<file path="src/rtl/ex2_stage.sv">
// Second execute stage: registers EX1 results and owns the HI/LO accumulator.
// MADD/MSUB split the 64-bit accumulate over two cycles, raising Busy during the upper half.
module ex2_stage (
  input  logic        Clock,
  input  logic        nReset,
  input  logic        Stall,
  input  logic        Flush,
  input  logic        InValid,
  input  logic [63:0] Out,
  input  logic [3:0]  Flags,
  input  logic        RegWriteIn,
  input  logic        MemWriteIn,
  input  logic        ACCEn,
  input  logic [1:0]  AccOp,
  input  logic        AccSel,
  input  logic [4:0]  RegDestIn,
  input  logic [31:0] StoreDataIn,
  output logic        Busy,
  output logic        OutValid,
  output logic [31:0] Result,
  output logic [3:0]  FlagsOut,
  output logic        RegWriteOut,
  output logic        MemWriteOut,
  output logic [4:0]  RegDestOut,
  output logic [31:0] StoreDataOut,
  output logic [31:0] HI,
  output logic [31:0] LO
);

  typedef enum logic {IDLE, ACC_HI} state_t;

  state_t      state;
  logic        carry;
  logic        acc_sub;
  logic [31:0] hi_word;
  logic        valid;
  logic [32:0] lo_sum;
  logic [32:0] hi_sum;

  // Bit 32 of each sum is the carry for add and the borrow for subtract.
  always_comb begin
    valid  = InValid & ~Flush;
    lo_sum = AccOp[1] ? ({1'b0, LO} - {1'b0, Out[31:0]})
                      : ({1'b0, LO} + {1'b0, Out[31:0]});
    hi_sum = acc_sub  ? ({1'b0, HI} - {1'b0, hi_word} - {32'd0, carry})
                      : ({1'b0, HI} + {1'b0, hi_word} + {32'd0, carry});
  end

  assign Busy = (state == ACC_HI);

  always_ff @(posedge Clock or negedge nReset) begin
    if (!nReset) begin
      state        <= IDLE;
      carry        <= 1'b0;
      acc_sub      <= 1'b0;
      hi_word      <= '0;
      HI           <= '0;
      LO           <= '0;
      OutValid     <= 1'b0;
      Result       <= '0;
      FlagsOut     <= '0;
      RegWriteOut  <= 1'b0;
      MemWriteOut  <= 1'b0;
      RegDestOut   <= '0;
      StoreDataOut <= '0;
    end else if (!Stall) begin
      case (state)
        IDLE: begin
          Result       <= Out[31:0];
          FlagsOut     <= Flags;
          RegDestOut   <= RegDestIn;
          StoreDataOut <= StoreDataIn;
          OutValid     <= valid;
          RegWriteOut  <= valid & RegWriteIn;
          MemWriteOut  <= valid & MemWriteIn;
          if (valid && ACCEn) begin
            RegWriteOut <= 1'b0;
            MemWriteOut <= 1'b0;
            case (AccOp)
              2'b00: {HI, LO} <= Out;
              2'b01, 2'b10: begin
                LO       <= lo_sum[31:0];
                carry    <= lo_sum[32];
                hi_word  <= Out[63:32];
                acc_sub  <= AccOp[1];
                OutValid <= 1'b0;
                state    <= ACC_HI;
              end
              default: begin
                Result      <= AccSel ? HI : LO;
                RegWriteOut <= RegWriteIn;
              end
            endcase
          end
        end
        ACC_HI: begin
          // LO was committed on the first edge; Flush and upstream inputs are ignored here.
          HI          <= hi_sum[31:0];
          Result      <= LO;
          FlagsOut    <= {hi_sum[32], (hi_sum[31:0] == '0) && (LO == '0), 1'b0, hi_sum[31]};
          OutValid    <= 1'b1;
          RegWriteOut <= 1'b0;
          MemWriteOut <= 1'b0;
          state       <= IDLE;
        end
        default: state <= IDLE;
      endcase
    end
  end

endmodule

</file>
<file path="config.mk">
export PLATFORM = asap7
export DESIGN_NAME = ex2_stage
export DESIGN_NICKNAME = d
export VERILOG_FILES = /design/src/rtl/ex2_stage.sv
export SDC_FILE = /design/constraint.sdc
export NUM_CORES = 1
export LEC_CHECK = 0
export BUFFER_PORTS_ARGS = -buffer_cell BUFx2_ASAP7_75t_R
export CORE_ASPECT_RATIO = 0.8
export CORE_MARGIN = 1
export CORE_UTILIZATION = 25
export CORNER = TC
export DETAILED_ROUTE_END_ITERATION = 10
export GPL_TIMING_DRIVEN = 0
export PLACE_DENSITY = 0.54
export SYNTH_ARGS = -nofsm -noshare
export SYNTH_HDL_FRONTEND = slang
export SYNTH_SLANG_ARGS = --single-unit
</file>
<file path="constraint.sdc">
# times in ps, capacitances in fF
create_clock -name Clock -period 760 [get_ports Clock]
set_clock_uncertainty 15 [all_clocks]
set_input_delay 152 -clock Clock [delete_from_list [all_inputs] [get_ports Clock]]
set_output_delay 152 -clock Clock [all_outputs]
set_load 2 [all_outputs]
</file>
==> results of run 1 <==
registers in the layout, indices dropped and copies added, names as in the netlist:
register      cells
FlagsOut          4
carry             1
StoreDataOut     32
HI               32
MemWriteOut       1
Busy              1
OutValid          1
LO               32
acc_sub           1
hi_word          32
RegDestOut        5
Result           32
RegWriteOut       1
power breakdown:
group | internal (W) | switching [W]
clock | 0.000163 | 0.000143
combinational | 0.000750 | 0.000772
sequential | 0.000325 | 0.0000740
final cells by class:
class / instances / share of cell area, %
tie: 175 / 2.61
tap: 261 / 2.60
inverter: 222 / 3.32
timing repair buffer: 249 / 6.59
multi-input combinational: 1464 / 55.8
sequential: 175 / 22.7
buffer: 140 / 3.59
clock inverter: 15 / 1.01
clock buffer: 17 / 1.81
worst max-delay path, cell delays in order (launching register included):
cell and delay (ps):
DFFASRHQNx1 77, INVx1 34, FAx1 45, FAx1 51
AND2x2 28, AOI21x1 23, AND5x1 50, AND5x1 46
AND4x1 31, AND5x1 47, AND5x1 46, AND4x1 34
AND5x1 47, AND5x1 47, AO31x2 24
cells in the final DEF (no fill, tap or decap), types with 76 or more instances in the layout:
cell	instances
BUFx2	379
AO21x1	241
INVx1	222
DFFASRHQNx1	175
TIEHIx1	175
NAND2x1	139
OA21x2	126
XNOR2x2	107
AND3x1	89
NOR2x1	83
OA211x2	76
cell families (layout without fill, tap and decap cells):
logic type	count (synthesis)	in the layout	share of synthesized area [%]
xor+xnor	183	183	11.8
compound gates	654	654	29.5
flops	175	175	26.5
simple gates	557	557	20.3
buf+inv	362	643	8.08
other cells	1	175	0.0175
fa+ha+maj	70	70	3.82
per-layer routing:
| layer | wire length (um) | track usage, % |
|---|---|---|
| M4 | 1050 | 3.62 |
| M6 | 0 | 0 |
| M5 | 240 | 2.02 |
| M3 | 3700 | 15.8 |
| M7 | 0 | 0 |
| M2 | 3690 | 23.0 |
through the flow:
stage | util, % | cells | hold slack, ps | setup slack (ps)
after floorplan | - | 2176 | 41.0 | 107
after global placement | 28.6 | 2683 | 44.1 | 51.8
after detailed placement | 28.7 | 2686 | 44.1 | 51.7
after CTS | 29.5 | 2718 | 43.6 | 101
after global routing | 29.5 | 2718 | 45.2 | 84.8
final | 29.5 | 2718 | 43.2 | 92.5
final timing paths:
kind / startpoint / end / slack (ps) / cells past startpoint
max in group asynchronous: nReset / HI[8] / 459 / 4
min reg2reg: FlagsOut[0] / FlagsOut[0] / 43 / 1
min in group asynchronous: nReset / StoreDataOut[11] / 52 / 1
max reg2reg: HI[0] / FlagsOut[2] / 93 / 14
min: FlagsOut[0] / FlagsOut[0] / 43 / 1
max: HI[0] / FlagsOut[2] / 93 / 14
==> results by stage, run 1 <==
Setup path:
- Data arrives at the worst endpoint at 716 ps.
- STA classifies the critical path startpoint as a flip-flop.
- Along the worst path, the maximum fanout reaches 4.
- The critical path data required time is 809 ps.
- By startpoint and endpoint, the worst setup path is classified as reg -> reg.
- STA classifies the critical path endpoint as a flip-flop.

STA:
- The routed design could run at a clock period as short as 667 ps.
- Setup repair after global routing left no endpoint under its margin.
- Dividing the final minimum period by the clock period gives 87.8%.
- The final-report max-slew violation count is 0.
- At the pin with the least slew margin, the transition time is 160 ps.
- The count of endpoints failing setup in the final report is 0.
- The maximum clock frequency is 1500 MHz.
- Summed over all failing endpoints, the final setup total negative slack is 0 ps.
- The relative slew slack is 49.9%.
- The final-report hold violation count is 0.

Floorplanning:
- After floorplanning, the core was divided into 104 placement rows.
- The initial core utilization is 25.2%.
- After floorplanning, the core was sized to cover 992 sq um.
- The die covers 1130 sq um.
- The overall die height is 30.3 um.
- The horizontal die dimension is 37.4 um.
- 257 I/O pins were placed.

Route:
- The via count of the routed design is 21545.
- The first detailed-routing pass ran for 4 iterations.
- Summed over all layers, the routed wires come to 8.69 mm.
- The detailed router finished its first iteration with 405 violations.
- The number of nets with antenna violations after routing is 0.
- After detailed routing, the number of vias per cell comes to 7.93.
- Dividing the detail-routed wire length by the instance count gives 3.20 um.
- The number of DRC violations after detailed routing is 0.

Power:
- The worst ir drop on vdd is 0.00220 V.
- The ratio of total power to cell area is 7600 nW/um^2.
- The total power is 0.00223 W.
- The analysis attributes to cell leakage a power of 209 nW.

Clock tree:
- The number of hold buffers added after CTS is 0.
- The root buffer cell chosen for the clock tree is BUFx8.
- The maximum root-to-sink buffer count is 2.
- Clock-pin slew was measured on the worst setup and hold paths at 15 ps.
- The number of gates resized after cts is 0.
- The clock drives 175 sinks.
- TritonCTS built the clock tree.
- The H-tree was split into 4 levels.
- Counting the buffers created by CTS gives 17.
- In this run the post-CTS setup repair buffer count came out at 0.
- The clock reaches the later pin of the worst-skew pair after 86 ps.

Synthesis:
- The library cell with the highest instance count after synthesis is AO21x1.
- After synthesis the cells add up to 250 sq um.
- The leading register cell type out of synthesis is DFFASRHQNx1.
- By count the netlist is led by AO21x1, INVx1, DFFASRHQNx1.
- The async set or reset register ratio after synthesis is 100%.
- Each instance of the synthesized netlist takes up on average 0.125 sq um.
- The count of cell types in the netlist is 46.
- The post-synthesis cell type with the largest combined area is DFFASRHQNx1.
- Synthesis produced 2002 cells.
- For this run, the number of Yosys warnings is 1.
- The synthesis-stage register bit count is 175.
- The top-area cell type share of the netlist area is 26.5%.
- In the post-synthesis netlist, the biggest area contributors are DFFASRHQNx1, AO21x1, XNOR2x2.
- The fraction of the yosys area taken by sequential cells is 26.5%.

Global route:
- Summed over all layers, the global routing overflow is 0.
- The overall routing resource usage is 9.01%.
- The via count of the first global-routing pass was 18131.
- The wire length of the first global-routing pass is 12.1 mm.
- The largest net degree at the start of global routing is 57.

Layout:
- Compared with the post-synthesis result, the final layout area differs by 17.1%.
- The finished cells cover 293 sq um.
- The repair_antennas step left the layout with diodes totalling 0.
- The count of nets after finishing is 2565.
- In the final layout, flip-flops and latches occupy 66.3 sq um.
- The area of the multi-input gates is 163 sq um.
- The proportion of layout cells with a drive suffix above 1 is 41.8%.
- The layout filler cell count is 4833.

Worst hold path:
- The path class of the tightest hold or removal check is reg -> reg.

Placement:
- The total of buffers placed on input and output ports is 246.
- The post-detailed-placement cell area is 285 sq um.
- The final RePlAce weighted congestion is 0.614.
- Once detailed placement completed, the half-perimeter wirelength came to 7.05 mm.

Outcome:
- The flow ran to the end, and the final reports show no timing, DRC or antenna violations.

Flow run:
- Across the run, the number of max-cap violations was 0.
Note: power is estimated with default switching activity, not from simulation.
==> inputs of run 2 (changes only) <==
--- a/config.mk
+++ b/config.mk
@@ -8,11 +8,11 @@
 export BUFFER_PORTS_ARGS = -buffer_cell BUFx2_ASAP7_75t_R
 export CORE_ASPECT_RATIO = 0.8
 export CORE_MARGIN = 1
-export CORE_UTILIZATION = 25
+export CORE_UTILIZATION = 30
 export CORNER = TC
 export DETAILED_ROUTE_END_ITERATION = 10
 export GPL_TIMING_DRIVEN = 0
-export PLACE_DENSITY = 0.54
+export PLACE_DENSITY = 0.6
 export SYNTH_ARGS = -nofsm -noshare
 export SYNTH_HDL_FRONTEND = slang
 export SYNTH_SLANG_ARGS = --single-unit
==> results by stage, run 2 (synthesis results as in run 1) <==
Route:
- The starting DRC count in detailed routing is 450 (+11%).
- The number of DRC violations after detailed routing was 0 (unchanged).
- The number of nets with antenna violations after routing is 0 (unchanged).
- The via count of the routed design came to 21795 (+1.2%).
- The routed length on M3 came to 3.64 mm (-1.6%).
- The wire length on M4 came to 1.11 mm (+5.1%).
- The via density per instance came to 8.09 (+2.0%).
- The highest metal layer with signal wires is M7.
- The total wire length after detailed routing is 8.31 mm (-4.4%).
- The first-pass iteration count of the detailed router is 6 (+2).
- The mean routed wirelength per cell was 3.08 um (-3.5%).
- The wire length on M2 came to 3.30 mm (-11%).

STA:
- The final critical-path required period is 664 ps (-3.21 ps).
- Setup repair after global routing left no endpoint under its margin.
- The relative slew slack is 48.6% (-1.3 points).
- The least setup slack across all paths after layout came to 95.7 ps (+3.21 ps).
- The final-report max-slew violation count came to 0 (unchanged).
- The final-report hold violation count was 0 (unchanged).
- The final period utilization was 87.4% (-0.42 points).
- The slew of the pin with the lowest slew margin came to 164 ps (+4.12 ps).
- The total negative setup slack is 0 ps (unchanged).
- The count of endpoints failing setup in the final report is 0 (unchanged).
- The maximum clock frequency is 1510 MHz (+0.48%).

Setup path:
- The highest-delay cell along the critical path is DFFASRHQNx1.
- The critical path data required time is 807 ps (-2 ps).
- The endpoint of the worst-slack reg-to-reg timing path is FlagsOut[2].
- The critical path goes through INVx1 > FAx1 > FAx1 > AND2x2 > AOI21x1 > AND5x1 > AND5x1 > AND4x1 > AND5x1 > AND5x1 > AND4x1 > AND5x1 > AND5x1 > AO31x2.
- The length in cells of the worst reg-to-reg path is 14 (unchanged).
- The data arrival at the endpoint of the critical path was 711 ps (-5 ps).
- The critical path is of the reg -> reg type.
- In this run the critical register-to-register path is launched from HI[0].
- STA classifies the critical path startpoint as a flip-flop.
- STA classifies the critical path endpoint as a flip-flop.
- The highest fanout seen on the critical path is 4 (unchanged).
- The dominant cell type by count on the critical path is AND5x1.
- The register-to-register path setup slack is 96 ps (+3 ps).
- The largest stage delay on the critical path is 76 ps (about the same).

Floorplanning:
- The horizontal die dimension came to 34.3 um (-8.2%).
- The area of the die came to 953 sq um (-16%).
- The number of top-level pins is 257 (unchanged).
- The core area is 827 sq um (-17%).
- The cell row count is 95 (-8.7%).
- The overall die height is 27.8 um (-8.1%).
- The initial core utilization is 30.2% (+5.0 points).

Power:
- The worst ir drop on vdd came to 0.00236 V (+7.3%).
- The total power is 0.00223 W (+0.11%).
- The ratio of total power to cell area is 7630 nW/um^2 (+0.29%).
- The leakage power summed over all cells is 209 nW (+0.15%).

Global route:
- The via count of the first global-routing pass is 18545 (+2.3%).
- The wire length of the first global-routing pass is 11.8 mm (-2.7%).
- The aggregate global routing overflow is 0 (unchanged).
- The overall routing resource usage was 10.2% (+1.2 points).
- The largest net degree at the start of global routing came to 63 (+11%).

Layout:
- The number of inserted diodes came to 0 (unchanged).
- The count of nets after finishing came to 2565 (unchanged).
- The top cell types in the final layout, fill and taps aside, are BUFx2, AO21x1, INVx1, DFFASRHQNx1, TIEHIx1.
- The layout filler cell count is 4092 (-15%).
- The most frequent standard cell in the layout excluding fill and tap cells is BUFx2.
- The utilization of the core after routing came to 35.3% (+5.8 points).
- The count of placed standard cells in the final layout, fillers left out is 2695 (-0.85%).
- The proportion of layout cells with a drive suffix above 1 is 41.8% (unchanged).
- The signed area change from the synthesized netlist to the final layout is 16.9%.

Clock tree:
- The master cell of the clock root buffer is BUFx8.
- The count of buffers added by post-CTS timing repair for setup is 0 (unchanged).
- The number of hold buffers added after CTS was 0 (unchanged).
- The clock latency reported for the late side of the worst-skew pair is 92 ps (+6 ps).
- The clock slew seen by the registers of the worst setup and hold paths is 16 ps (+2 ps).
- The number of clock sinks is 175 (unchanged).
- The number of gates resized after cts came to 0 (unchanged).
- The number of H-tree levels was 4 (unchanged).
- TritonCTS built the clock tree.
- The number of buffers added by the clock tree synthesis step is 17 (unchanged).
- The maximum root-to-sink buffer count is 2 (unchanged).

Placement:
- The worst setup slack before clock tree synthesis came to 54.9 ps (+3.22 ps).
- The final RePlAce weighted congestion is 0.616 (+0.26%).
- The total of buffers placed on input and output ports is 246 (unchanged).
- The total placed cells including tap cells is 2663 (-0.86%).
- The post-detailed-placement half-perimeter wirelength is 6.73 mm (-4.6%).

Flow run:
- The reported max-cap violation count is 0 (unchanged).

Worst hold path:
- In this run the worst hold path is classified as in -> async.

Outcome:
- The run finished with clean final reports.
==> run 2: cell types whose count changed in the layout (fill, tap and decap cells not counted) <==
cell / previous run / this run
CKINVDCx10: 0 / 1
INVx5: 2 / 3
BUFx10: 0 / 1
INVx3: 1 / 0
CKINVDCx5p33: 3 / 1
INVx8: 2 / 1
CKINVDCx6p67: 2 / 3
==> run 2: stage by stage <==
stage | hold slack, ps | instance area [sq um]
2_1_floorplan | 41.0 | 258
3_3_place_gp | 44.7 | 282
3_5_place_dp | 45.7 | 284
4_1_cts | 33.7 | 292
5_1_grt | 31.2 | 292
6_report | 37.7 | 292
==> run 2: worst max-delay path: cells and delay by family, from the launching register on <==
family,cells,cell delay [ps]
and+or+nand+nor,9,370
AOI/OAI and AO/OA,2,47
adders and majority gates,2,98
DFF,1,76
buffers and inverters,1,34
==> run 2: how the worst max path moves through the flow <==
| stage | start | endpoint | slack (ps) | cells past startpoint |
|---|---|---|---|---|
| finish | HI[0] | FlagsOut[2] | 96 | 14 |
| global route | HI[0] | FlagsOut[2] | 89 | 14 |
| CTS | HI[0] | FlagsOut[2] | 103 | 14 |
| detailed placement | Out[7] | LO[31] | 55 | 15 |
| global placement | Out[7] | LO[31] | 56 | 15 |
| floorplan | Out[0] | LO[31] | 107 | 15 |
==> run 2: report_power, final <==
part	internal, W	leakage [nW]	switching (W)	total (W)
sequential	0.000325	30.5	0.0000746	0.000399
clock	0.000169	11.0	0.000144	0.000313
combinational	0.000750	168	0.000767	0.00152
total	0.00124	209	0.000985	0.00223
==> run 2: layout make-up <==
class	instances	area (sq um)	share of cell area (%)
plain buffers	140	10.5	3.59
tie cells	175	7.65	2.62
well taps	238	6.94	2.37
inverters	222	9.71	3.32
flip-flops and latches	175	66.3	22.7
clock buffers	18	5.51	1.89
multi-input cells	1464	163	55.9
repair buffers	249	19.3	6.60
clock inverters	14	2.90	0.993
==> run 2: routing by layer <==
metal / up-vias / GRT usage (%)
M6: 4 / 0
M3: 1779 / 18.5
M4: 202 / 4.21
M5: 11 / 2.24
M2: 12196 / 25.3
M1: 7603 / -
M7: - / 0
==> inputs of run 3 (changes only) <==
--- a/config.mk
+++ b/config.mk
@@ -6,7 +6,6 @@
 export NUM_CORES = 1
 export LEC_CHECK = 0
 export BUFFER_PORTS_ARGS = -buffer_cell BUFx2_ASAP7_75t_R
-export CORE_ASPECT_RATIO = 0.8
 export CORE_MARGIN = 1
 export CORE_UTILIZATION = 30
 export CORNER = TC
==> results by stage, run 3 (synthesis results as in run 1) <==
Outcome:
- The flow ran to the end, and the final reports show no timing, DRC or antenna violations.

STA:
- The count of endpoints failing setup in the final report was 0 (unchanged).
- The total negative setup slack is 0 ps (unchanged).
- Setup repair after global routing left no endpoint under its margin.
- The maximum clock frequency is 1530 MHz (+1.8%).
- The final-report hold violation count is 0 (unchanged).
- The final period utilization is 85.9% (-1.5 points).
- The final critical-path required period is 653 ps (-11.6 ps).
- The slew of the pin with the lowest slew margin is 178 ps (+13.6 ps).
- The relative slew slack is 44.4% (-4.3 points).
- The final-layout worst hold slack is 44.5 ps (+6.77 ps).
- The final-report max-slew violation count is 0 (unchanged).

Setup path:
- The number of cells on the critical path came to 14 (unchanged).
- For this design, the slowest cell found on the critical path is DFFASRHQNx1.
- The endpoint type of the worst setup path is a flip-flop.
- The length in cells of the worst reg-to-reg path is 14 (unchanged).
- By startpoint and endpoint, the worst setup path is classified as reg -> reg.
- The dominant cell type by count on the critical path is AND5x1.
- The family with the most delay on the worst path is simple AND/OR/NAND/NOR gates.
- The number of buffer and inverter instances along the worst setup path is 1 (unchanged).
- The register-to-register path setup slack is 107 ps (+12 ps).
- The signal on the critical path passes through INVx1 > FAx1 > FAx1 > AND2x2 > AOI21x1 > AND5x1 > AND5x1 > AND4x1 > AND5x1 > AND5x1 > AND4x1 > AND5x1 > AND5x1 > AO31x2.
- The type of element launching the critical path is a flip-flop.
- The data arrival at the endpoint of the critical path is 697 ps (-14 ps).
- The launch point of the critical path is HI[0].
- The largest stage delay on the critical path is 77 ps (about the same).
- The critical path data required time is 804 ps (-3 ps).
- The worst register-to-register path begins at HI[0].
- The highest fanout seen on the critical path is 4 (unchanged).

Clock tree:
- The number of hold buffers added after CTS was 0 (unchanged).
- The number of clock sinks was 175 (unchanged).
- The master cell of the clock root buffer is BUFx8.
- TritonCTS built the clock tree.
- The maximum root-to-sink buffer count came to 2 (unchanged).
- The count of buffers added by post-CTS timing repair for setup was 0 (unchanged).
- The clock latency reported for the late side of the worst-skew pair came to 88 ps (-4 ps).
- The number of H-tree levels is 4 (unchanged).
- The number of gates resized after cts is 0 (unchanged).
- The clock slew seen by the registers of the worst setup and hold paths was 14 ps (-2 ps).
- The number of buffers added by the clock tree synthesis step is 17 (unchanged).

Layout:
- The utilization of the core after routing came to 35.4% (+0.089 points).
- The signed area change from the synthesized netlist to the final layout is 17.0% (about the same).
- The number of inserted diodes is 0 (unchanged).
- The layout filler cell count is 4059 (-0.81%).
- The proportion of layout cells with a drive suffix above 1 came to 41.8% (unchanged).
- The count of placed standard cells in the final layout, fillers left out was 2723 (+1.0%).
- The most frequent standard cell in the layout excluding fill and tap cells is BUFx2.
- The top cell types in the final layout, fill and taps aside, are BUFx2, AO21x1, INVx1, DFFASRHQNx1, TIEHIx1.
- The count of nets after finishing is 2565 (unchanged).

Worst hold path:
- Counting instances, the worst hold path has a depth of 1.
- The type of the tightest min-delay check is reg -> reg.
- The worst hold path begins at FlagsOut[0].

Route:
- The starting DRC count in detailed routing is 515 (+14%).
- The mean routed wirelength per cell is 3.05 um (-0.99%).
- The total wire length after detailed routing came to 8.31 mm (about the same).
- The first-pass iteration count of the detailed router is 4 (-2).
- The number of DRC violations after detailed routing was 0 (unchanged).
- The via density per instance is 7.91 (-2.2%).
- The number of nets with antenna violations after routing is 0 (unchanged).
- The via count of the routed design is 21533 (-1.2%).

Global route:
- The largest net degree at the start of global routing is 64 (+1.6%).
- The aggregate global routing overflow is 0 (unchanged).
- The via count of the first global-routing pass is 18898 (+1.9%).
- The overall routing resource usage is 10.2% (about the same).
- The wire length of the first global-routing pass is 11.8 mm (-0.28%).

Power:
- The total power is 0.00223 W (about the same).
- The leakage power summed over all cells is 209 nW (about the same).
- The worst ir drop on vdd came to 0.00222 V (-5.7%).
- The ratio of total power to cell area is 7620 nW/um^2 (-0.14%).

Placement:
- The post-detailed-placement half-perimeter wirelength was 6.71 mm (-0.28%).
- The total of buffers placed on input and output ports was 246 (unchanged).
- The total placed cells including tap cells is 2691 (+1.1%).
- The final RePlAce weighted congestion is 0.657 (+6.7%).

Flow run:
- The reported max-cap violation count came to 0 (unchanged).

Floorplanning:
- The area of the die came to 953 sq um (about the same).
- The overall die height came to 30.9 um (+11%).
- The horizontal die dimension was 30.9 um (-9.9%).
- The core area was 825 sq um (-0.20%).
- The initial core utilization is 30.3% (+0.059 points).
- The number of top-level pins is 257 (unchanged).
- The cell row count is 106 (+12%).
## run 3: worst paths after layout
kind                                to
max                        FlagsOut[2]
min                        FlagsOut[0]
max reg2reg                FlagsOut[2]
min reg2reg                FlagsOut[0]
max in group asynchronous       LO[13]
min in group asynchronous       HI[22]
## run 3: stage by stage
step	worst slack, ps	cell area, sq um
2_1_floorplan	107	258
3_3_place_gp	56.9	283
3_5_place_dp	54.3	285
4_1_cts	108	292
5_1_grt	87.3	292
6_report	107	292
## run 3: cell type report
class                   instances  area (sq um)  share of cell area, %
well taps                     266          7.76                   2.65
flip-flops and latches        175          66.3                   22.7
plain buffers                 140          10.5                   3.59
multi-input cells            1464           163                   55.9
tie cells                     175          7.65                   2.62
repair buffers                249          19.3                   6.60
inverters                     222          9.71                   3.32
clock inverters                11          1.79                  0.613
clock buffers                  21          5.96                   2.04
## run 3: per-layer routing
layer | track usage [%] | vias to the layer above | wire [um] | part of all wire [%]
M2 | 23.2 | 12112 | 3110 | 37
M5 | 3.52 | 10 | 429 | 5.2
M7 | 0.238 | - | 22 | 0.26
M1 | - | 7604 | - | -
M6 | 0 | 6 | 1 | 0.012
M4 | 2.71 | 294 | 816 | 9.8
M3 | 20.2 | 1507 | 3930 | 47
## run 3: power breakdown
part | total [W] | internal [W] | leakage, nW | switching (W)
logic | 0.00152 | 0.000750 | 168 | 0.000772
clock network | 0.000306 | 0.000175 | 10.8 | 0.000131
registers | 0.000399 | 0.000325 | 30.5 | 0.0000739
